$ cat src/rtl/uart_tx_arb_pkg.sv
// Shared constants and state encoding for the UART transmit arbiter.
package uart_tx_arb_pkg;

    localparam int BYTE_W          = 8;
    localparam int DEFAULT_TIMEOUT = 50000;

    typedef enum logic [1:0] {
        IDLE  = 2'd0,
        SEND  = 2'd1,
        START = 2'd2,
        BUSY  = 2'd3
    } state_t;

endpackage

$ cat src/rtl/uart_tx_arb_rr_pick.sv
// Combinational one-hot round-robin picker: lowest requesting index at or
// above ptr wins, wrapping past the top.
module rr_pick
    import uart_tx_arb_pkg::*;
#(
    parameter int N     = 3,
    parameter int PTR_W = (N > 1) ? $clog2(N) : 1
) (
    input  logic [N-1:0]     req,
    input  logic [PTR_W-1:0] ptr,
    output logic [N-1:0]     pick,
    output logic             any
);

    int               sum;
    logic [PTR_W-1:0] idx;
    logic             found;

    always_comb begin
        pick  = '0;
        found = 1'b0;
        sum   = 0;
        idx   = '0;
        for (int i = 0; i < N; i++) begin
            sum = int'(ptr) + i;
            if (sum >= N) sum = sum - N;
            idx = PTR_W'(sum);
            if (req[idx] && !found) begin
                pick[idx] = 1'b1;
                found     = 1'b1;
            end
        end
    end

    assign any = |req;

endmodule

$ cat src/rtl/uart_tx_arb.sv
// Packet-level round-robin arbiter sharing one UART byte transmitter between
// N_SRC valid/ready/last byte streams, with mid-packet stall revocation.
module uart_tx_arb
    import uart_tx_arb_pkg::*;
#(
    parameter int N_SRC   = 3,
    parameter int TIMEOUT = DEFAULT_TIMEOUT
) (
    input  logic                    i_clk,
    input  logic                    i_res_n,
    input  logic [N_SRC-1:0]        i_src_valid,
    input  logic [BYTE_W*N_SRC-1:0] i_src_data,
    input  logic [N_SRC-1:0]        i_src_last,
    output logic [N_SRC-1:0]        o_src_ready,
    output logic                    o_tx_start,
    output logic [BYTE_W-1:0]       o_tx_data,
    input  logic                    i_tx_busy,
    output logic [N_SRC-1:0]        o_grant,
    output logic                    o_timeout,
    output logic [7:0]              o_timeout_cnt
);

    localparam int PTR_W = (N_SRC > 1) ? $clog2(N_SRC) : 1;
    localparam int CNT_W = $clog2(TIMEOUT);
    localparam logic [CNT_W-1:0] STALL_LAST = CNT_W'(TIMEOUT - 2);

    state_t             state, state_next;
    logic [PTR_W-1:0]   ptr;
    logic [PTR_W-1:0]   grant_idx;
    logic [PTR_W-1:0]   next_ptr;
    logic [CNT_W-1:0]   stall_cnt;
    logic               last_q;
    logic               dwell;
    logic [N_SRC-1:0]   pick;
    logic               any_req;
    logic               sel_valid;
    logic               sel_last;
    logic [BYTE_W-1:0]  sel_data;
    logic               do_grant;
    logic               do_accept;
    logic               do_release;
    logic               do_timeout;

    rr_pick #(.N(N_SRC), .PTR_W(PTR_W)) u_pick (
        .req  (i_src_valid),
        .ptr  (ptr),
        .pick (pick),
        .any  (any_req)
    );

    // One-hot grant selects the owner's stream and yields its index.
    always_comb begin
        sel_valid = 1'b0;
        sel_last  = 1'b0;
        sel_data  = '0;
        grant_idx = '0;
        for (int k = 0; k < N_SRC; k++) begin
            if (o_grant[k]) begin
                sel_valid = i_src_valid[k];
                sel_last  = i_src_last[k];
                sel_data  = i_src_data[BYTE_W*k +: BYTE_W];
                grant_idx = PTR_W'(k);
            end
        end
    end

    assign next_ptr    = (grant_idx == PTR_W'(N_SRC - 1)) ? '0 : grant_idx + 1'b1;
    assign o_src_ready = (state == SEND) ? o_grant : '0;
    assign o_tx_start  = (state == START);

    always_ff @(posedge i_clk or negedge i_res_n) begin
        if (!i_res_n) state <= IDLE;
        else          state <= state_next;
    end

    always_comb begin
        state_next = state;
        do_grant   = 1'b0;
        do_accept  = 1'b0;
        do_release = 1'b0;
        do_timeout = 1'b0;
        case (state)
            IDLE: begin
                if (any_req) begin
                    state_next = SEND;
                    do_grant   = 1'b1;
                end
            end
            SEND: begin
                if (sel_valid) begin
                    state_next = START;
                    do_accept  = 1'b1;
                end else if (stall_cnt == STALL_LAST) begin
                    state_next = IDLE;
                    do_timeout = 1'b1;
                end
            end
            START: state_next = BUSY;
            BUSY: begin
                // The first BUSY cycle is a dwell while the transmitter raises busy.
                if (!dwell && !i_tx_busy) begin
                    if (last_q) begin
                        state_next = IDLE;
                        do_release = 1'b1;
                    end else begin
                        state_next = SEND;
                    end
                end
            end
            default: state_next = IDLE;
        endcase
    end

    always_ff @(posedge i_clk or negedge i_res_n) begin
        if (!i_res_n) begin
            ptr           <= '0;
            o_grant       <= '0;
            o_tx_data     <= '0;
            last_q        <= 1'b0;
            stall_cnt     <= '0;
            dwell         <= 1'b0;
            o_timeout     <= 1'b0;
            o_timeout_cnt <= '0;
        end else begin
            o_timeout <= do_timeout;
            dwell     <= (state == START);
            if (do_grant) begin
                o_grant   <= pick;
                stall_cnt <= '0;
            end
            if (do_accept) begin
                o_tx_data <= sel_data;
                last_q    <= sel_last;
                stall_cnt <= '0;
            end else if (state == SEND) begin
                stall_cnt <= stall_cnt + 1'b1;
            end
            if (do_release || do_timeout) begin
                o_grant <= '0;
                ptr     <= next_ptr;
            end
            if (do_timeout && (o_timeout_cnt != 8'hFF)) begin
                o_timeout_cnt <= o_timeout_cnt + 8'd1;
            end
        end
    end

endmodule

$ cat config.mk
export PLATFORM = ihp-sg13g2
export DESIGN_NAME = uart_tx_arb
export DESIGN_NICKNAME = d
export VERILOG_FILES = /design/src/rtl/uart_tx_arb_pkg.sv /design/src/rtl/uart_tx_arb_rr_pick.sv /design/src/rtl/uart_tx_arb.sv
export SDC_FILE = /design/constraint.sdc
export NUM_CORES = 1
export LEC_CHECK = 0
export ABC_AREA = 1
export BUFFER_PORTS_ARGS = -buffer_cell sg13g2_buf_2
export CAP_MARGIN = 20
export CORE_AREA = 25 25 131 134
export CTS_CLUSTER_SIZE = 8
export DETAILED_ROUTE_END_ITERATION = 8
export DIE_AREA = 0 0 156 159
export GPL_TIMING_DRIVEN = 0
export SLEW_MARGIN = 20
export SYNTH_ARGS = -nofsm -noshare
export SYNTH_HDL_FRONTEND = slang
export SYNTH_SLANG_ARGS = --single-unit
$ cat constraint.sdc
create_clock -name i_clk -period 2.15 [get_ports i_clk]
set_clock_uncertainty 0.1 [all_clocks]
set_input_delay 0.3225 -clock i_clk [delete_from_list [all_inputs] [get_ports i_clk]]
set_output_delay 0.3225 -clock i_clk [all_outputs]
set_load 0.005 [all_outputs]
==> Word-level counts from Yosys, hierarchy flattened <==
Index checks and enable logic that the tools add are counted.
{ "op_classes": {"muxes": 54, "shift": 0, "n_div": 0, "n_eq_ne": 9, "n_reduce_logical": 17, "mul": 0, "order_cmp": 9, "n_addsub": 8, "n_bitwise": 2} }
{ "ops": {"columns": ["cell", "count"], "rows": [
  ["16-bit two-way mux", 3],
  ["1-bit two-way mux", 26],
  ["8-bit two-way mux", 3],
  ["2-bit two-way mux", 9],
  ["3-bit two-way mux", 6],
  ["16-bit by 1-bit adder with 16-bit output, second input constant", 1],
  ["16-bit equality test, second input constant", 1],
  ["2-bit by 3-bit less-than comparator with 1-bit output, second input constant", 3],
  ["8-bit by 1-bit adder with 8-bit output, second input constant", 1],
  ["8-bit inequality test, second input constant", 1],
  ["2-bit one-hot mux with 4 select lines", 1],
  ["1-bit logical AND", 7],
  ["1-bit binary-select mux with 2-bit select", 3],
  ["1-bit demux with 2-bit select", 3],
  ["2-bit equality test, second input constant", 3],
  ["2-bit by 1-bit >= comparator with 1-bit output, second input constant", 3],
  ["3-bit by 2-bit >= comparator with 1-bit output, second input constant", 2],
  ["3-bit bitwise OR", 2],
  ["1-bit logical NOT", 4],
  ["2-bit inequality test, second input constant", 2],
  ["2-bit by 1-bit subtractor with 2-bit output, second input constant", 2],
  ["2-bit by 1-bit adder with 3-bit output, second input constant", 1],
  ["2-bit by 2-bit adder with 3-bit output, second input constant", 1],
  ["3-bit by 2-bit inequality test with 1-bit output, second input constant", 1],
  ["other kinds (10)", 10]
]} }
{ "word_totals": {"register_bits": 42, "out_inout_bits": 24, "inputBits": 33, "latchBits": 0, "memories": 0, "word_cells": 108, "romBits": 0, "ramBits": 0} }

==> Longest topological paths before layout <==
Gate-level depths: netlist (run 1).
{ "depth": {"ltp_word": 13, "depth_mapped": 12, "ltp_nobuf": 12} }

==> Hierarchy <==
A second synthesis (run 1) with hierarchy kept.
{ "hier_totals": {"cells_unflattened": 305, "hier_area_um2": 4328.7} }
{ "modules_own_cells": {"columns": ["module", "seq_area_each_um2", "n_inst", "cells_each", "area_each_um2"], "rows": [
  ["uart_tx_arb", 2057.5, 1, 261, 3976.8],
  ["rr_pick", 0.0, 1, 44, 352.0]
]} }

==> Worst setup path before layout (run 1) <==
No wires, ideal clock.
{ "synth_path": {"path_kind": "input to register", "from": "input port i_src_valid[1]", "to": "register stall_cnt[15]", "stages": 8, "setup_time_ns": 0.126, "path_buffers": 1, "required_time_ns": 1.924, "setup_slack_ns": 0.964, "t_arrival_ns": 0.960, "cell_sequence": "inv_2 -> nand3_1 -> nand3_1 -> nand2_2 -> inv_2 -> buf_4 -> nor2_2 -> nor3_1"} }
{ "synth_via": {"elab_chain_len": 5, "word_cells_on_any_way": 9, "classes_between": "mux: 7; reduce/logical: 2"} }
{ "synth_lines": {"columns": ["element", "line", "source"], "rows": [
  ["start: declaration", "uart_tx_arb.sv:11", "input logic [N_SRC-1:0] i_src_valid,"],
  ["1-bit two-way mux (2 in series)", "uart_tx_arb.sv:58", "if (o_grant[k]) begin"],
  ["1-bit two-way mux", "uart_tx_arb.sv:90", "if (sel_valid) begin"],
  ["1-bit two-way mux", "uart_tx_arb.sv:82", "case (state)"],
  ["3-bit nonzero test (no source line) or 16-bit two-way mux (tied branches)", null, null],
  ["end signal: assignment", "uart_tx_arb.sv:136", "stall_cnt <= stall_cnt + 1'b1;"],
  ["end: declaration", "uart_tx_arb.sv:31", "logic [CNT_W-1:0] stall_cnt;"]
]} }
Parallel ways exist; a longest one is shown, timed or not.
A chain may end at the register's enable or synchronous reset.

==> Worst setup path after layout (run 1) <==
{ "layout_path": {"from": "register o_grant[2]", "to": "register o_tx_data[4]"} }
{ "layout_via": {"elab_chain_len": 3, "word_cells_on_any_way": 4, "classes_between": "mux: 4"} }
{ "layout_lines": {"columns": ["element", "line", "source"], "rows": [
  ["start: declaration", "uart_tx_arb.sv:18", "output logic [N_SRC-1:0] o_grant,"],
  ["start signal: assignment", "uart_tx_arb.sv:128", "o_grant <= pick;"],
  ["1-bit two-way mux", "uart_tx_arb.sv:58", null],
  ["1-bit two-way mux", "uart_tx_arb.sv:90", null],
  ["1-bit two-way mux", "uart_tx_arb.sv:82", null],
  ["end signal: assignment", "uart_tx_arb.sv:132", "o_tx_data <= sel_data;"],
  ["end: declaration", "uart_tx_arb.sv:16", "output logic [BYTE_W-1:0] o_tx_data,"]
]} }
Parallel ways exist; a longest one is shown, timed or not.

==> flow_summary.yaml, run 1 <==
outcome:
  status: "finished, final reports clean"
sta:
  slew-limit-headroom_pct: 89.51
  rsz0062_at_grt: "false"
  period_needed_ns: 1.569
  timing.fmax_ghz: 0.6372
  finalSetupViolCount: 0
  worst_slew_pin_slew_ns: 0.2630
  whs_ns: 0.2130
  drv_fanout: 0
  finalCritPeriodShare_pct: 72.99
  timing.final.hold_violations: 0
  finalMaxSlewViolations: 0
  fin_tns_setup_ns: 0
finish:
  seq_area_sq_um: 2058
  drive_gt1_share_pct: 24.16
  nets: 418
  num_antenna_cells: 0
  fill_cells: 699
  synthToLayoutAreaGrowth_pct: 17.53
  multi_input_area_sq_um: 2032
yosys:
  yosys-top-cells-count: "50 x nand2_1, 42 x dfrbpq_1, 37 x nor2_1"
  yosysSeqAreaShare_pct: 47.12
  synth.most_common_cell: "nand2_1"
  postSynthAreaPerCell_sq_um: 14.32
  syn_nets: 338
  synth_area_leaders: "dfrbpq_1 47%, nand2_1 8.3%, nor2_1 6.1%"
  yosys_warnings: 1
  synthDistinctLibCells: 29
  ys_ff_latch: 42
  yosysTopAreaCell: "dfrbpq_1"
  netlist_area_sq_um: 4367
  synth_top_area_share_pct: 47.12
  ys.flop_type: "dfrbpq_1"
  synthCells: 305
cts:
  cts.sinks: 42
  cts.clk_slew.worst_paths_ns: 0.05
  clk_latency_ns: 0.23
  tritoncts: "done"
  cts-hold-fix-buffers: 0
  clock-root-buffer: "buf_4"
  numCtsBuffers: 9
  clock_path_buffers: 2
  postCtsSetupRepairBufs: 0
  cts_resized: 0
  h-tree-depth: 3
floorplan:
  fp.coreArea_sq_um: 11130
  nWellTaps: 0
  die_h_um: 159
  start_util_pct: 39.25
  die_x_um: 156
  ioPinCount: 57
  rows: 28
  dieArea_sq_um: 24800
setup_path:
  critPathRequiredTime_ns: 2.16
  arrival_ns: 1.58
  crit_chain: "nor2_2, nand2_2, buf_1, nor2_2, nor3_2, nor2_1, buf_2, buf_1, mux2_1"
  critPathMaxStageDelay_ns: 0.24
  worstSetupPathType: "flop to flop"
  crit_path_top_delay_cell: "dfrbpq_1"
  cp_max_fo: 8
  critPathCaptureType: "flop"
  start_kind: "flop"
drt:
  drtIter0Drc: 111
  drt-pass1-iter-count: 4
  antenna_left: 0
  drt-vias-per-instance: 5.781
  drcViolationCount: 0
  wl_per_cell_um: 23.43
  drt-total-wl_um: 9114
  vias: 2249
grt:
  antenna_found_initial: 0
  grt_max_degree: 9
  grtUsageTotal_pct: 5.147
  grt-ovfl-total: 0
  grt_pass1_vias: 2233
  grt_first_pass_wirelength_um: 14460
worst_hold_path:
  hold_class: "flop to flop"
power:
  ir_drop_uv: 5908
  swShare_pct: 28.53
  pwr-share-clk_pct: 14.2
  p_leak_uw: 0.3925
  p_switching_uw: 694.3
  intPower_uw: 1739
  seqPwrFrac_pct: 55.2
  power_density_nw_per_um2: 474.1
  p_comb_share_pct: 30.6
flow_run:
  max-cap-violations: 0
placed_design:
  gp_congestion: 0.4762
  io_buffers: 56
  dp_hpwl_um: 7364
## critical path: cells and delay by family, from the launching register on
kind	cells	cell delay, ns
multiplexers	1	0.21
flip-flops	1	0.24
buffers and inverters	3	0.50
AND/OR/NAND/NOR	5	0.41
## through the flow
step / setup WS, ns / instances / area (sq um) / total power, uW / utilization [%]
floorplan: 0.9642 / 305 / 4367 / 1829 / -
global placement: 0.6206 / 361 / 4875 / 2066 / 43.82
detailed placement: 0.3553 / 374 / 4970 / 2105 / 44.67
CTS: 0.5413 / 389 / 5133 / 2456 / 46.14
global route: 0.4024 / 389 / 5133 / 2595 / 46.14
finish: 0.5806 / 389 / 5133 / 2433 / 46.14
## sequential cells by signal (all words and copies together) (netlist names)
register	count
o_timeout_cnt	8
o_tx_data	8
dwell	1
ptr	2
state	2
o_grant	3
stall_cnt	16
last_q	1
o_timeout	1
## cells in the final DEF (no fill, tap or decap), types with 8 or more instances in the layout
cell and instances:
buf_2 57, nand2_1 50, inv_1 42, dfrbpq_1 42, nor2_1 37, nor3_1 21
nand3_1 20, o21ai_1 18, buf_1 14, buf_4 10, a22oi_1 10, nand4_1 9
nand2_2 8, mux2_1 8
## kinds of logic after synthesis
kind of cell | after synthesis | synth area share [%]
buf+inv | 46 | 6.357
flops | 42 | 47.12
simple gates | 168 | 33.32
compound gates | 34 | 7.553
xor+xnor | 7 | 2.327
mux | 8 | 3.324
## path summary, 6_finish.rpt
check                           startpoint       endpoint  cells past startpoint  slack [ns]
worst min register to register      ptr[1]         ptr[1]                      2        0.21
max in group asynchronous          i_res_n          dwell                      4        1.10
worst max register to register  o_grant[2]   o_tx_data[4]                      9        0.58
worst max-delay path            o_grant[2]   o_tx_data[4]                      9        0.58
worst min-delay path                ptr[1]         ptr[1]                      2        0.21
min in group asynchronous          i_res_n  stall_cnt[11]                      3        0.52
## layer usage
metal	vias up	wire, um	track usage (%)
Metal4	0	221	0
Metal5	-	0	0
Metal3	42	3545	7.082
Metal1	1204	-	-
Metal2	1003	5347	14.25
## power groups by stage
stage	combinational (uW)	sequential, uW	clock, uW
2_1_floorplan	484	1340	0
3_3_place_gp	713	1350	0
3_5_place_dp	748	1360	0
4_1_cts	754	1340	359
5_1_grt	847	1360	388
6_report	744	1340	345
## area by class of cell
class | count | share of cell area (%)
Buffer | 3 | 0.6009
Clock buffer | 9 | 2.545
Inverter | 43 | 4.807
Sequential cell | 42 | 40.08
Clock inverter | 6 | 0.6363
Multi-Input combinational cell | 217 | 39.59
Timing Repair Buffer | 69 | 11.74
(Power assumes the default switching activity.)
==> run 2, diff against run 1 <==
==> constraint.sdc (replaced) <==
create_clock -name i_clk -period 1.6 [get_ports i_clk]
set_clock_uncertainty 0.1 [all_clocks]
set_input_delay 0.24 -clock i_clk [delete_from_list [all_inputs] [get_ports i_clk]]
set_output_delay 0.24 -clock i_clk [all_outputs]
set_load 0.005 [all_outputs]
==> run 2 against run 1 <==
Effect of this change: maximum frequency rose by 8.9%; sequential power rose by 35%; worst setup slack got worse by 0.42 ns; global-route usage did not move; count of clock-buffer cells in the layout did not move; core utilization rose by 0.33 points; critical path depth rose by 1; first-iteration DRC count rose by 9.9%; wire length rose by 0.50%; register-to-register slack got worse by 0.42 ns; final cell count rose by 0.77%; sequential share of layout area fell by 0.25 points.
==> flow_summary.yaml, run 2 (synthesis results as in run 1) <==
placed_design:
  dp_hpwl_um: 7364
  gp_congestion: 0.4762
  postPlaceCellArea_sq_um: 4970
  dp_slack_ns: -0.1122
  io_buffers: 56
setup_path:
  crit_chain: "nor2_2, nand2_2, buf_2, nor2_2, nor3_2, nand2b_2, inv_2, nor2_2, buf_1, nor3_1"
  crit_path_frequent_cell: "nor2_2"
  cp_max_fo: 8
  critPathRequiredTime_ns: 1.59
  start_kind: "flop"
  arrival_ns: 1.43
  worstSetupPathType: "flop to flop"
  critPathCaptureType: "flop"
  crit_path_top_delay_cell: "dfrbpq_1"
  critPathMaxStageDelay_ns: 0.23
finish:
  synthToLayoutAreaGrowth_pct: 18.36
  drive_gt1_share_pct: 25.26
  final_cell_mix: "60 x buf_2, 50 x nand2_1, 42 x inv_1, 41 x dfrbpq_1, 37 x nor2_1"
  nets: 421
  top_register: "stall_cnt"
  final_common_cell: "buf_2"
  fill_cells: 698
  reg_top3: "stall_cnt x16, o_timeout_cnt x8, o_tx_data x8"
  fin_area_sq_um: 5169
  largest_register_ffs: 16
  num_antenna_cells: 0
  seq_area_sq_um: 2059
  multi_input_area_sq_um: 2032
drt:
  wl_per_cell_um: 23.37
  drtIter0Drc: 122
  drt-pass1-iter-count: 4
  drt-total-wl_um: 9160
  drt-vias-per-instance: 5.763
  antenna_left: 0
  drcViolationCount: 0
  vias: 2259
grt:
  grt-ovfl-total: 0
  grt_first_pass_wirelength_um: 14460
  antenna_found_initial: 0
  grt_pass1_vias: 2233
  grtUsageTotal_pct: 5.147
  grt_max_degree: 9
sta:
  slew-limit-headroom_pct: 89.58
  drv_fanout: 0
  period_needed_ns: 1.441
  rsz0062_at_grt: "true"
  finalSetupViolCount: 0
  finalMaxSlewViolations: 0
  fin_tns_setup_ns: 0
  finalCritPeriodShare_pct: 90.03
  timing.fmax_ghz: 0.6942
  layout_setup_ws_ns: 0.1594
  timing.final.hold_violations: 0
  worst_slew_pin_slew_ns: 0.2612
floorplan:
  fp.coreArea_sq_um: 11130
  nWellTaps: 0
  start_util_pct: 39.25
  die_h_um: 159
  rows: 28
  die_x_um: 156
  ioPinCount: 57
  dieArea_sq_um: 24800
power:
  power_density_nw_per_um2: 637.9
  p_leak_uw: 0.3908
  ir_drop_uv: 8338
flow_run:
  max-cap-violations: 0
cts:
  clock_path_buffers: 2
  tritoncts: "done"
  cts.clk_slew.worst_paths_ns: 0.05
  clock-root-buffer: "buf_4"
  h-tree-depth: 3
  numCtsBuffers: 9
  clk_latency_ns: 0.23
  cts.sinks: 42
outcome:
  status: "finished, final reports clean"
worst_hold_path:
  hold_class: "input pin to flop"
## run 2: cell types whose count changed in the layout (fill, tap and decap cells not counted), sizes merged
cell	change
buf	+3
## run 2: worst max-delay path: cells and delay by family (launching register included)
kind / cells / cell delay [ns]
buffers and inverters: 3 / 0.42
DFF: 1 / 0.23
and+or+nand+nor: 7 / 0.58
## run 2: repair_timing
item                                    CTS  global route
gates resized for setup                   1             3
endpoints found under the setup margin    3            26
setup buffers                             0             3
endpoints found under the hold margin     0             0
hold buffers                              0             0
pin swaps                                 0             3
## run 2: final cells by class
cell class              count  area share [%]
flip-flops and latches     42           39.84
multi-input cells         217           39.31
repair buffers             72           12.32
inverters                  43           4.774
clock buffers               9           2.527
clock inverters             6          0.6318
plain buffers               3          0.5967
## run 2: path summary, 6_finish.rpt
path,slack [ns],end,cells past startpoint,start
worst min register to register,0.21,ptr[1],2,ptr[1]
min in group asynchronous,0.44,stall_cnt[11],3,i_res_n
worst min-delay path,0.19,last_q,5,i_src_last[0]
worst max register to register,0.16,stall_cnt[15],10,o_grant[1]
worst max-delay path,0.16,stall_cnt[15],10,o_grant[1]
max in group asynchronous,0.63,dwell,4,i_res_n
## run 2: per-layer routing
layer / wire (um) / GRT usage, % / part of all wire [%] / up-vias
Metal5: 0 / 0 / 0 / -
Metal4: 220 / 0 / 2.4 / 0
Metal3: 3581 / 7.082 / 39 / 35
Metal2: 5359 / 14.25 / 59 / 1013
Metal1: - / - / - / 1211
## run 2: power breakdown
part / internal [uW] / total (uW) / switching (uW)
Clock: 218 / 462 / 244
Combinational: 431 / 1030 / 596
Sequential: 1710 / 1810 / 96.8
Total: 2360 / 3300 / 937
## run 2: per-stage QoR
stage	hold WS, ns	instances	utilization, %	total power, uW
detailed placement	0.1962	374	44.67	2828
floorplan	0.1899	305	-	2458
finish	0.1899	392	46.46	3297
CTS	0.1776	389	46.15	3302
global route	0.1861	392	46.46	3514
global placement	0.1971	361	43.82	2777
==> run 3, diff against run 2 <==
--- a/config.mk
+++ b/config.mk
@@ -8,10 +8,10 @@
 export ABC_AREA = 1
 export BUFFER_PORTS_ARGS = -buffer_cell sg13g2_buf_2
 export CAP_MARGIN = 20
-export CORE_AREA = 25 25 131 134
+export CORE_AREA = 18 18 124 127
 export CTS_CLUSTER_SIZE = 8
 export DETAILED_ROUTE_END_ITERATION = 8
-export DIE_AREA = 0 0 156 159
+export DIE_AREA = 0 0 142 145
 export GPL_TIMING_DRIVEN = 0
 export SLEW_MARGIN = 20
 export SYNTH_ARGS = -nofsm -noshare
==> run 3 against run 2 <==
Effect of this change: final cell count decreased by 0.77%; first-iteration DRC count increased by 13%; worst setup slack got worse by 0.038 ns; flip-flop and latch count unchanged; die area decreased by 17%; non-clock buffer count decreased by 3; via count decreased by 1.5%.
==> flow_summary.yaml, run 3 (synthesis results as in run 1) <==
outcome:
  status: "finished, final reports clean"
finish:
  drive_gt1_share_pct: 25.45
  fin_cells: 389
  nets: 418
  top_register: "stall_cnt"
  num_antenna_cells: 0
  largest_register_ffs: 16
  final_cell_mix: "61 x buf_2, 50 x nand2_1, 42 x inv_1, 41 x dfrbpq_1, 37 x nor2_1"
  final_common_cell: "buf_2"
  fill_cells: 694
  fin_util_pct: 46.01
  reg_top3: "stall_cnt x16, o_timeout_cnt x8, o_tx_data x8"
  synthToLayoutAreaGrowth_pct: 17.74
cts:
  clock_path_buffers: 2
  numCtsBuffers: 9
  cts.sinks: 42
  h-tree-depth: 3
  tritoncts: "done"
  postCtsSetupRepairBufs: 0
  cts-hold-fix-buffers: 0
  clock-root-buffer: "buf_4"
  clk_latency_ns: 0.22
  cts.clk_slew.worst_paths_ns: 0.04
sta:
  fin_tns_setup_ns: 0
  slew-limit-headroom_pct: 90.32
  worst_slew_pin_slew_ns: 0.2427
  rsz0062_at_grt: "false"
  timing.fmax_ghz: 0.6765
  finalSetupViolCount: 0
  finalCritPeriodShare_pct: 92.39
  finalMaxSlewViolations: 0
  timing.final.hold_violations: 0
  period_needed_ns: 1.478
  drv_fanout: 0
setup_path:
  crit_path_frequent_cell: "nor2_2"
  cp_max_fo: 8
  arrival_ns: 1.48
  start_kind: "flop"
  crit_path_top_delay_cell: "dfrbpq_1"
  worstSetupPathType: "flop to flop"
  critPathMaxStageDelay_ns: 0.22
  critPathCaptureType: "flop"
  critPathRequiredTime_ns: 1.60
  crit_chain: "nor2_2, nand2_2, buf_2, nor2_2, nor3_2, nand2b_2, nor2_2, nand2_2, nand2_1, nand2_1"
drt:
  drt-total-wl_um: 8560
  drtIter0Drc: 138
  wl_per_cell_um: 22.01
  antenna_left: 0
  vias: 2225
  drcViolationCount: 0
  drt-pass1-iter-count: 4
  drt-vias-per-instance: 5.720
power:
  p_leak_uw: 0.3967
  ir_drop_uv: 8668
  power_uw: 3285
  power_density_nw_per_um2: 638.9
placed_design:
  dpl.cell_count: 374
  dp_hpwl_um: 6819
  gp_congestion: 0.4726
  io_buffers: 56
grt:
  grt_pass1_vias: 2283
  antenna_found_initial: 0
  grt_first_pass_wirelength_um: 14150
  grtUsageTotal_pct: 5.931
  grt-ovfl-total: 0
  grt_max_degree: 9
floorplan:
  ioPinCount: 57
  fp.coreArea_sq_um: 11180
  die_x_um: 142
  die_h_um: 145
  dieArea_sq_um: 20590
  nWellTaps: 0
  rows: 28
  start_util_pct: 39.07
flow_run:
  max-cap-violations: 0
worst_hold_path:
  hold_class: "input pin to flop"
-- run 3: changes by cell type in the layout (fill, tap and decap cells not counted), sizes merged --
cell,delta
buf,-3
-- run 3: worst max-delay path, delay by kind of cell, from the launching register on --
kind,cells,cell delay [ns]
simple gates,9,0.89
flops,1,0.22
buf+inv,1,0.15
-- run 3: power breakdown --
group | internal (uW) | total (uW) | switching [uW]
clock network | 218 | 462 | 243
registers | 1710 | 1810 | 97.0
logic | 422 | 1020 | 594
-- run 3: what timing repair did --
item	4_1_cts	5_1_grt
hold endpoints to repair	0	0
resized for setup	1	4
pin swaps	0	1
endpoints found under the setup margin	4	24
-- run 3: layout make-up --
cell class	instances	area, sq um	share of cell area, %
Buffer	3	30.84	0.5999
Clock buffer	9	130.6	2.541
Clock inverter	6	32.66	0.6351
Inverter	43	246.8	4.799
Multi-Input combinational cell	217	2032	39.52
Sequential cell	42	2059	40.05
Timing Repair Buffer	69	609.6	11.86
-- run 3: worst paths after layout --
path                                    end  depth (start not counted)             start  slack [ns]
max                        o_timeout_cnt[4]                         10        o_grant[1]        0.12
min                                  last_q                          5     i_src_last[0]        0.20
max reg2reg                o_timeout_cnt[4]                         10        o_grant[1]        0.12
min reg2reg                o_timeout_cnt[7]                          1  o_timeout_cnt[7]        0.21
max in group asynchronous  o_timeout_cnt[0]                          5           i_res_n        0.48
min in group asynchronous     stall_cnt[12]                          2           i_res_n        0.24
-- run 3: stage by stage --
stage	setup slack (ns)	hold WS [ns]	cell area, sq um
floorplan	0.4462	0.1899	4367
global placement	0.1434	0.1984	4875
detailed placement	-0.1261	0.2013	4970
CTS	0.05117	0.1965	5135
global route	0.004767	0.1904	5142
finish	0.1217	0.1998	5142
-- run 3: per-layer routing --
| layer | vias to the layer above | GRT usage [%] | routed length, um |
|---|---|---|---|
| Metal2 | 967 | 15.77 | 4911 |
| Metal4 | 0 | 0 | 199 |
| Metal3 | 52 | 8.678 | 3448 |
| Metal1 | 1206 | - | - |
| Metal5 | - | 0 | 0 |
